## config.mk

```make
export PLATFORM = asap7
export DESIGN_NAME = multicycle_core
export DESIGN_NICKNAME = d
export VERILOG_FILES = /design/src/rtl/multicycle_core.sv
export SDC_FILE = /design/constraint.sdc
export NUM_CORES = 2
export LEC_CHECK = 0
export ABC_AREA = 1
export ABC_CLOCK_PERIOD_IN_PS = 904
export BUFFER_PORTS_ARGS = -buffer_cell BUFx2_ASAP7_75t_R
export CAP_MARGIN = 10
export CORE_MARGIN = 0.5
export CORE_UTILIZATION = 40
export CORNER = TC
export DETAILED_ROUTE_END_ITERATION = 6
export PLACE_DENSITY = 0.56
export SLEW_MARGIN = 15
export SYNTH_ARGS = -nofsm -noshare
export SYNTH_HDL_FRONTEND = slang
export SYNTH_SLANG_ARGS = --single-unit
```

## constraint.sdc

```tcl
# times in ps, capacitances in fF
create_clock -name clk -period 904 [get_ports clk]
set_input_delay 45.2 -clock clk [delete_from_list [all_inputs] [get_ports clk]]
set_output_delay 45.2 -clock clk [all_outputs]
set_load 3 [all_outputs]
```

## src/rtl/multicycle_core.sv

```systemverilog
// Multicycle MIPS-style core: FETCH/DECODE/EXEC/MEM/WB/HALT over internal regfile and data memory.
// Latency from instr_valid to next fetch: ALU 3, LW 4, SW 3, branch/jump/DISP 2; stalls in FETCH until instr_valid.
module multicycle_core #(
  parameter int DATA_W  = 8,
  parameter int PC_W    = 8,
  parameter int DMEM_AW = 6,
  parameter int MAX_PC  = 11
) (
  input  logic                clk,
  input  logic                rst_n,
  input  logic [31:0]         instr,
  input  logic                instr_valid,
  output logic                instr_req,
  output logic [PC_W-1:0]     pc,
  output logic                done,
  output logic                display_valid,
  output logic [2*DATA_W-1:0] display_value
);

  typedef enum logic [2:0] {
    S_FETCH, S_DECODE, S_EXEC, S_MEM, S_WB, S_HALT
  } state_t;

  localparam logic [5:0] OP_RTYPE = 6'h00;
  localparam logic [5:0] OP_J     = 6'h02;
  localparam logic [5:0] OP_BEQ   = 6'h04;
  localparam logic [5:0] OP_BNE   = 6'h05;
  localparam logic [5:0] OP_ADDI  = 6'h08;
  localparam logic [5:0] OP_LW    = 6'h23;
  localparam logic [5:0] OP_SW    = 6'h2B;
  localparam logic [5:0] OP_HALT  = 6'h3E;
  localparam logic [5:0] OP_DISP  = 6'h3F;

  localparam logic [5:0] FN_SLL = 6'h00;
  localparam logic [5:0] FN_SRL = 6'h02;
  localparam logic [5:0] FN_ADD = 6'h20;
  localparam logic [5:0] FN_SUB = 6'h22;
  localparam logic [5:0] FN_AND = 6'h24;
  localparam logic [5:0] FN_OR  = 6'h25;
  localparam logic [5:0] FN_SLT = 6'h2A;

  localparam int          DMEM_D   = 2**DMEM_AW;
  localparam logic [PC_W-1:0] MAX_PC_L = PC_W'(MAX_PC);

  state_t                 state_q, state_d;
  logic [PC_W-1:0]        pc_q, pc_d;
  logic [31:0]            ir_q, ir_d;
  logic [DATA_W-1:0]      a_q, a_d;
  logic [DATA_W-1:0]      b_q, b_d;
  logic [DATA_W-1:0]      alu_q, alu_d;
  logic [DMEM_AW-1:0]     addr_q, addr_d;
  logic [DATA_W-1:0]      mdr_q, mdr_d;
  logic [2*DATA_W-1:0]    disp_q, disp_d;
  logic                   done_q, done_d;
  logic                   run_q, run_d;
  logic [DATA_W-1:0]      rf_q [32];
  logic [DATA_W-1:0]      rf_d [32];
  logic [DATA_W-1:0]      mem_q [DMEM_D];
  logic [DATA_W-1:0]      mem_d [DMEM_D];

  logic [5:0]             op, funct;
  logic [4:0]             rs, rt, rd, shamt;
  logic signed [15:0]     imm_s;
  logic [DATA_W-1:0]      imm_data, rs_val;
  logic [PC_W-1:0]        imm_pc, pc_plus1;
  logic [DMEM_AW-1:0]     imm_addr;
  logic [4:0]             wb_dest;
  logic [DATA_W-1:0]      wb_data;

  assign op       = ir_q[31:26];
  assign rs       = ir_q[25:21];
  assign rt       = ir_q[20:16];
  assign rd       = ir_q[15:11];
  assign shamt    = ir_q[10:6];
  assign funct    = ir_q[5:0];
  assign imm_s    = ir_q[15:0];
  // Sized casts of a signed value sign-extend or truncate as needed.
  assign imm_data = DATA_W'(imm_s);
  assign imm_pc   = PC_W'(imm_s);
  assign imm_addr = DMEM_AW'(imm_s);
  assign pc_plus1 = pc_q + PC_W'(1);
  assign rs_val   = rf_q[rs];
  assign wb_dest  = (op == OP_RTYPE) ? rd : rt;
  assign wb_data  = (op == OP_LW) ? mdr_q : alu_q;

  always_comb begin
    state_d       = state_q;
    pc_d          = pc_q;
    ir_d          = ir_q;
    a_d           = a_q;
    b_d           = b_q;
    alu_d         = alu_q;
    addr_d        = addr_q;
    mdr_d         = mdr_q;
    disp_d        = disp_q;
    run_d         = 1'b1;
    done_d        = done_q | (state_q == S_HALT);
    rf_d          = rf_q;
    mem_d         = mem_q;
    instr_req     = 1'b0;
    display_valid = 1'b0;

    case (state_q)
      S_FETCH: begin
        // run_q holds off the request for the first cycle after reset release.
        instr_req = run_q;
        if (run_q) begin
          if (pc_q > MAX_PC_L) begin
            state_d = S_HALT;
          end else if (instr_valid) begin
            ir_d    = instr;
            state_d = S_DECODE;
          end
        end
      end
      S_DECODE: begin
        a_d     = rs_val;
        b_d     = rf_q[rt];
        if (op == OP_DISP) disp_d = {{DATA_W{rs_val[DATA_W-1]}}, rs_val};
        state_d = S_EXEC;
      end
      S_EXEC: begin
        pc_d    = pc_plus1;
        state_d = S_FETCH;
        case (op)
          OP_RTYPE: begin
            state_d = S_WB;
            pc_d    = pc_q;
            case (funct)
              FN_ADD:  alu_d = a_q + b_q;
              FN_SUB:  alu_d = a_q - b_q;
              FN_AND:  alu_d = a_q & b_q;
              FN_OR:   alu_d = a_q | b_q;
              FN_SLT:  alu_d = {{(DATA_W-1){1'b0}}, ($signed(a_q) < $signed(b_q))};
              FN_SLL:  alu_d = b_q << shamt;
              FN_SRL:  alu_d = b_q >> shamt;
              default: begin
                state_d = S_FETCH;
                pc_d    = pc_plus1;
              end
            endcase
          end
          OP_ADDI: begin
            alu_d   = a_q + imm_data;
            pc_d    = pc_q;
            state_d = S_WB;
          end
          OP_LW, OP_SW: begin
            addr_d  = DMEM_AW'(a_q) + imm_addr;
            pc_d    = pc_q;
            state_d = S_MEM;
          end
          OP_BEQ:  if (a_q == b_q) pc_d = pc_plus1 + imm_pc;
          OP_BNE:  if (a_q != b_q) pc_d = pc_plus1 + imm_pc;
          OP_J:    pc_d = ir_q[PC_W-1:0];
          OP_DISP: display_valid = 1'b1;
          OP_HALT: begin
            pc_d    = pc_q;
            state_d = S_HALT;
          end
          default: ;
        endcase
      end
      S_MEM: begin
        if (op == OP_SW) begin
          mem_d[addr_q] = b_q;
          pc_d          = pc_plus1;
          state_d       = S_FETCH;
        end else begin
          mdr_d   = mem_q[addr_q];
          state_d = S_WB;
        end
      end
      S_WB: begin
        if (wb_dest != 5'd0) rf_d[wb_dest] = wb_data;
        pc_d    = pc_plus1;
        state_d = S_FETCH;
      end
      S_HALT: ;
      default: state_d = S_FETCH;
    endcase
  end

  always_ff @(posedge clk or negedge rst_n) begin
    if (!rst_n) begin
      state_q <= S_FETCH;
      pc_q    <= '0;
      ir_q    <= '0;
      a_q     <= '0;
      b_q     <= '0;
      alu_q   <= '0;
      addr_q  <= '0;
      mdr_q   <= '0;
      disp_q  <= '0;
      done_q  <= 1'b0;
      run_q   <= 1'b0;
      rf_q    <= '{default: '0};
      mem_q   <= '{default: '0};
    end else begin
      state_q <= state_d;
      pc_q    <= pc_d;
      ir_q    <= ir_d;
      a_q     <= a_d;
      b_q     <= b_d;
      alu_q   <= alu_d;
      addr_q  <= addr_d;
      mdr_q   <= mdr_d;
      disp_q  <= disp_d;
      done_q  <= done_d;
      run_q   <= run_d;
      rf_q    <= rf_d;
      mem_q   <= mem_d;
    end
  end

  assign pc            = pc_q;
  assign done          = done_q;
  assign display_value = disp_q;

endmodule
```

# Word-level counts from Yosys, hierarchy flattened

Index checks and enable logic that the tools add are counted.

Logic and storage cells: 215
Bits in registers: 859
Output and inout bits: 27

Bitwise gates (word level): 10
Shifts and indexed selects: 2
Equal/unequal tests: 27
Reduce and logical (&&, ||, !) cells: 20
Multiplexer cells: 35
$add $sub $neg: 6
$lt $le $gt $ge: 8

Operators by type and width:

| cell                                                            | number |
|---|---|
| 512-bit bitwise mux                                             | 1 |
| 256-bit bitwise mux                                             | 1 |
| 8-bit two-way mux                                               | 13 |
| 8-bit binary-select mux with 5-bit select                       | 2 |
| 8-bit case mux with 7 select lines                              | 1 |
| 6-bit == test, second input constant                            | 9 |
| 8-bit binary-select mux with 6-bit select                       | 1 |
| 8-bit demux with 6-bit select                                   | 1 |
| 8-bit demux with 5-bit select                                   | 1 |
| 8-bit case mux with 5 select lines                              | 1 |
| 8-bit adder                                                     | 3 |
| 8-bit case mux with 3 select lines                              | 1 |
| 6-bit greater-or-equal comparator, second input constant        | 3 |
| 5-bit NOT with 6-bit output                                     | 3 |
| 8-bit case mux with 2 select lines                              | 1 |
| 3-bit two-way mux                                               | 5 |
| 3-bit case mux with 5 select lines                              | 1 |
| 6-bit by 2-bit == test with 1-bit output, second input constant | 2 |
| 6-bit by 3-bit == test with 1-bit output, second input constant | 2 |
| 6-bit logical NOT                                               | 2 |
| 3-bit case mux with 4 select lines                              | 1 |
| 2-bit AND reduction                                             | 5 |
| 8-bit by 1-bit adder with 8-bit output, second input constant   | 1 |
| 8-bit AND                                                       | 1 |
| 34 further kinds                                                | 46 |

# Depth between registers and ports, before layout

Depth in word-level cells: 8
Mapped depth: 16
Mapped depth without buffers: 15

# Least setup slack after synthesis

No wires, ideal clock.

Path kind: flip-flop to flip-flop
From: register b_q[1]
To: register alu_q[7]
Period minus slack after synthesis: 455.9 ps
Cell stages (with the launch flop): 16
Library setup time: 22.9 ps
Arrival time: 433.1 ps
Buffers on the path: 1
Setup slack: 448.1 ps
Path through: DFFASRHQNx1 > INVx1 > BUFx2 > FAx1 > MAJx2 > AOI21x1 > OR2x2 > OA21x2 > MAJx2 > FAx1 > AND2x2 > OR3x1 > AND3x1 > AND2x2 > OA21x2 > OAI21x1

Word-level cells in the longest chain between the ends: 3

RTL lines:

| what                                     | line | RTL |
|---|---|---|
| from (decl)                              | 49   | `logic [DATA_W-1:0] b_q, b_d;` |
| from (signal assigned)                   | 190  | `b_q <= '0;` |
| from (signal assigned)                   | 204  | `b_q <= b_d;` |
| 8-bit subtractor (tied with other cells) | 131  | `FN_SUB: alu_d = a_q - b_q;` |
| 8-bit case mux with 7 select lines (*)   | 129  | `case (funct)` |
| 8-bit case mux with 2 select lines (*)   | 125  | `case (op)` |
| to (signal assigned)                     | 205  | `alu_q <= alu_d;` |
| to (decl)                                | 50   | `logic [DATA_W-1:0] alu_q, alu_d;` |

Mark *: on every way between the ends. The rest lies on a longest branch, timed or not.
A chain may end at the register's enable or synchronous reset.

# Final worst setup path

From: register addr_q[1]
To: register mem_q[301] in the netlist's numbering

Word-level cells in the longest chain between the ends: 6

RTL lines:

| what                                                                                                                            | line | RTL |
|---|---|---|
| from (decl)                                                                                                                     | 51   | `logic [DMEM_AW-1:0] addr_q, addr_d;` |
| from (signal assigned)                                                                                                          | 206  | `addr_q <= addr_d;` |
| 6-bit NOT with 7-bit output (implied by the code) (*)                                                                           | 166  | `mem_d[addr_q] = b_q;` |
| 7-bit greater-or-equal comparator (implied by the code) / 7-bit by 1-bit < comparator with 1-bit output (equally long branches) | 166  |  |
| 1-bit logical AND (implied by the code)                                                                                         | 166  |  |
| 8-bit two-way mux (implied by the code)                                                                                         | 166  |  |
| 8-bit demux with 6-bit select (*)                                                                                               | 166  |  |
| 512-bit bitwise mux (*)                                                                                                         | 166  |  |
| to (signal assigned)                                                                                                            | 212  | `mem_q <= mem_d;` |
| to (decl)                                                                                                                       | 58   | `logic [DATA_W-1:0] mem_q [DMEM_D];` |

Marks and branches as above.

==> impl_results.md <==
* Setup fix buffers added after clock tree synthesis at 0
* Post-route setup slack at 249 ps
* Area added between synthesis and finish at 8.87%
* Gate count after technology mapping at 5,380
* Minimum hold slack at 9.77 ps
* Area contributors post-synth: DFFASRHQNx1_ASAP7_75t_R (44%), AO21x1_ASAP7_75t_R (12%), NOR2x1_ASAP7_75t_R (10%)
* Actual transition at the worst max-transition pin at 283 ps
* Data arrival time of the worst path at 744 ps
* Global-route usage over all layers at 12.7%
* Number of placed instances with taps included at 6,306
* Detailed Routing Iterations Pass 1 at 4
* Critical Path Fanout Max at 51
* HP Class: input pin to async pin
* Power density normalized to cell area at 4870 nW/um^2
* TritonCTS buffer count at 50
* RSZ-0062 raised after global routing: false
* Num Clock Sinks at 851
* Period minus WS final at 655 ps
* Layout cell share with drive strength beyond 1 at 12.8%
* Post-synthesis async set-or-reset flop share at 100%
* Overall overflow remaining after global route at 0
* Wire length of the first global-routing pass at 29,700 um
* Number of max-cap violations at 0
* Avg WL per Cell at 3.18 um
* Number of nets in the final layout at 6,115
* Hold Vio Cnt, Final at 0
* DIE AREA at 1920 um^2
* Most instantiated cells after synthesis: AO21x1_ASAP7_75t_R (976), NOR2x1_ASAP7_75t_R (873), DFFASRHQNx1_ASAP7_75t_R (851)
* Routed Wire Length at 20,700 um
* Total vias in the final route at 54,300
* Post-route total power at 0.00389 W
* Post-synthesis area per instance at 0.136 um^2
* Site row count at 158
* VDD IR max at 3.61 mV
* Half-perimeter wire length of the detailed placement result at 12,800 um
* Kind of capture point of the worst setup path: register
* Clock tree from TritonCTS: built
* Antenna viol nets, final at 0
* Fraction of the cycle the final worst path needs at 72.5%
* Max H-tree Level at 2
* Simple-gate area share of the yosys netlist at 20.1%
* Port Buffers at 61
* Placeable core region at 1820 um^2
* Max-slew violation count at 0
* Combinational family with the most area after synthesis: compound AO/OA/AOI/OAI gates
* Share of the synthesized area in the top cell type at 44.0%
* Startpoint type of the worst setup path: register
* Primary flip-flop cell chosen by synthesis mapping: DFFASRHQNx1_ASAP7_75t_R
* Cell Count, Final, Fillers Out at 6,504
* Bufs on Longest Clock Path at 3
* Highest attainable clock frequency at 1.53 GHz
* Leakage power summed over all cells at 575 nW
* Num ports at 62
* Number of filler cells placed in the layout at 9,180
* Die Span Y at 43.8 um
* Via count of the first global-routing pass at 45,700
* Vias per inst at 8.34
* Reg clk slew, reported paths at 16 ps
* Count of hold buffers inserted by post-cts repair at 100
* DR iter-0 viols at 1,210
* Most used standard cell by instance count after synthesis: AO21x1_ASAP7_75t_R
* Clock root buffer: BUFx16f_ASAP7_75t_R
* Compound-Gate Fraction of Synth Area at 27.6%
* Count of yosys warnings during synthesis at 1
* Maximum number of pins on one net before global-route repair at 134
* Cell area after synthesis at 733 um^2
* Source-to-sink clock delay at the later pin of the worst-skew pair at 99 ps
* Synth area leader: DFFASRHQNx1_ASAP7_75t_R
* Setup-violating endpoint count in the final report at 0
* Critical Path RT at 993 ps
* Worst slack at placement at 267 ps
* Crit path kind: register to register
* Relative slew slack at 11.6%
* Fin Setup TNS at 0 ps
* Initial core utilization at 40.2%
* Residual DRC at 0
* Count of inserted antenna diode cells at 0
* Setup clock skew after layout at 12.2 ps
* Count of different cell masters after synthesis at 44
* Horizontal die dimension at 43.8 um
* XOR/XNOR Fraction of Synth Area at 0.459%
* Result of the run: complete, no violations
* Number of synthesized register bits at 851
* Arithmetic-cell share of the synthesized area counting full adders, half adders and majority gates at 0.477%
* Part of the Yosys area used for sequential elements at 44.0%
* Routability congestion estimate from global placement at 0.572
[critical path: stages, from the launching register on]
cell	delay [ps]
DFFASRHQNx1_ASAP7_75t_R	65
INVx2_ASAP7_75t_R	40
BUFx3_ASAP7_75t_R	80
AND3x1_ASAP7_75t_R	99
INVx2_ASAP7_75t_R	98
BUFx3_ASAP7_75t_R	75
NOR2x1_ASAP7_75t_R	81
NOR2x1_ASAP7_75t_R	26
AO21x1_ASAP7_75t_R	26
[registers in the layout (all words and copies together), names as in the netlist]
name and cells:
mdr_q 8, mem_q 512, display_value 8, addr_q 6, pc 8, a_q 8
ir_q 32, run_q 1, rf_q 248, state_q 3, alu_q 8, done 1
b_q 8
[cell type report]
class	instances	area (um^2)	area share, %
Clock inverter	17	2.13	0.267
Multi-Input combinational cell	3608	356	44.6
Tie cell	852	37.3	4.67
Tap cell	396	11.5	1.45
Inverter	476	21.5	2.69
Clock buffer	75	25.7	3.22
Timing Repair Buffer	229	21.2	2.65
Sequential cell	851	323	40.4
[metal layers]
metal	track usage (%)	wire, um
M7	0	0
M6	0	0
M5	1.79	399
M4	1.77	1800
M3	26.5	10400
M2	31.7	8060
[layout by cell type, fill, tap and decap left out, types with 55 or more instances in the layout]
master,n
AND3x1_ASAP7_75t_R,95
AO21x1_ASAP7_75t_R,976
AOI21x1_ASAP7_75t_R,106
BUFx2_ASAP7_75t_R,164
DFFASRHQNx1_ASAP7_75t_R,851
INVx1_ASAP7_75t_R,442
NAND2x1_ASAP7_75t_R,304
NOR2x1_ASAP7_75t_R,873
OA21x2_ASAP7_75t_R,244
OA22x2_ASAP7_75t_R,57
OAI21x1_ASAP7_75t_R,424
OAI22x1_ASAP7_75t_R,55
OR4x1_ASAP7_75t_R,129
TIEHIx1_ASAP7_75t_R,852
[kinds of logic after synthesis]
logic type / after synthesis
xor gates and xnor gates: 21
DFF: 851
buffers and inverters: 920
AOI/OAI and AO/OA: 1958
other: 1
and+or+nand+nor: 1609
adders and majority gates: 20
[report_power, final]
part	switching, W	internal [W]
Sequential	0.000109	0.000747
Clock	0.000433	0.000642
Combinational	0.00128	0.000676
[final timing paths]
check / start / end / slack, ps / cells after the start
worst max-delay path: addr_q[1]$_DFFE_PN0P_ / mem_q[301]$_DFFE_PN0P_ / 249 / 8
worst min-delay path: rst_n / rf_q[27]$_DFFE_PN0P_ / 10 / 3
worst max register to register: addr_q[1]$_DFFE_PN0P_ / mem_q[301]$_DFFE_PN0P_ / 249 / 8
worst min register to register: display_value[3]$_DFFE_PN0P_ / display_value[3]$_DFFE_PN0P_ / 57 / 1
max in group asynchronous: rst_n / mem_q[331]$_DFFE_PN0P_ / 723 / 4
min in group clk: instr[13] / ir_q[13]$_DFFE_PN0P_ / 19 / 5
[through the flow]
| step | area, um^2 | utilization (%) |
|---|---|---|
| CTS | 796 | 43.6 |
| detailed placement | 760 | 41.7 |
| finish | 798 | 43.7 |
| floorplan | 770 | - |
| global route | 798 | 43.7 |
| global placement | 760 | 41.7 |
Power figures use the tool's default switching activity.
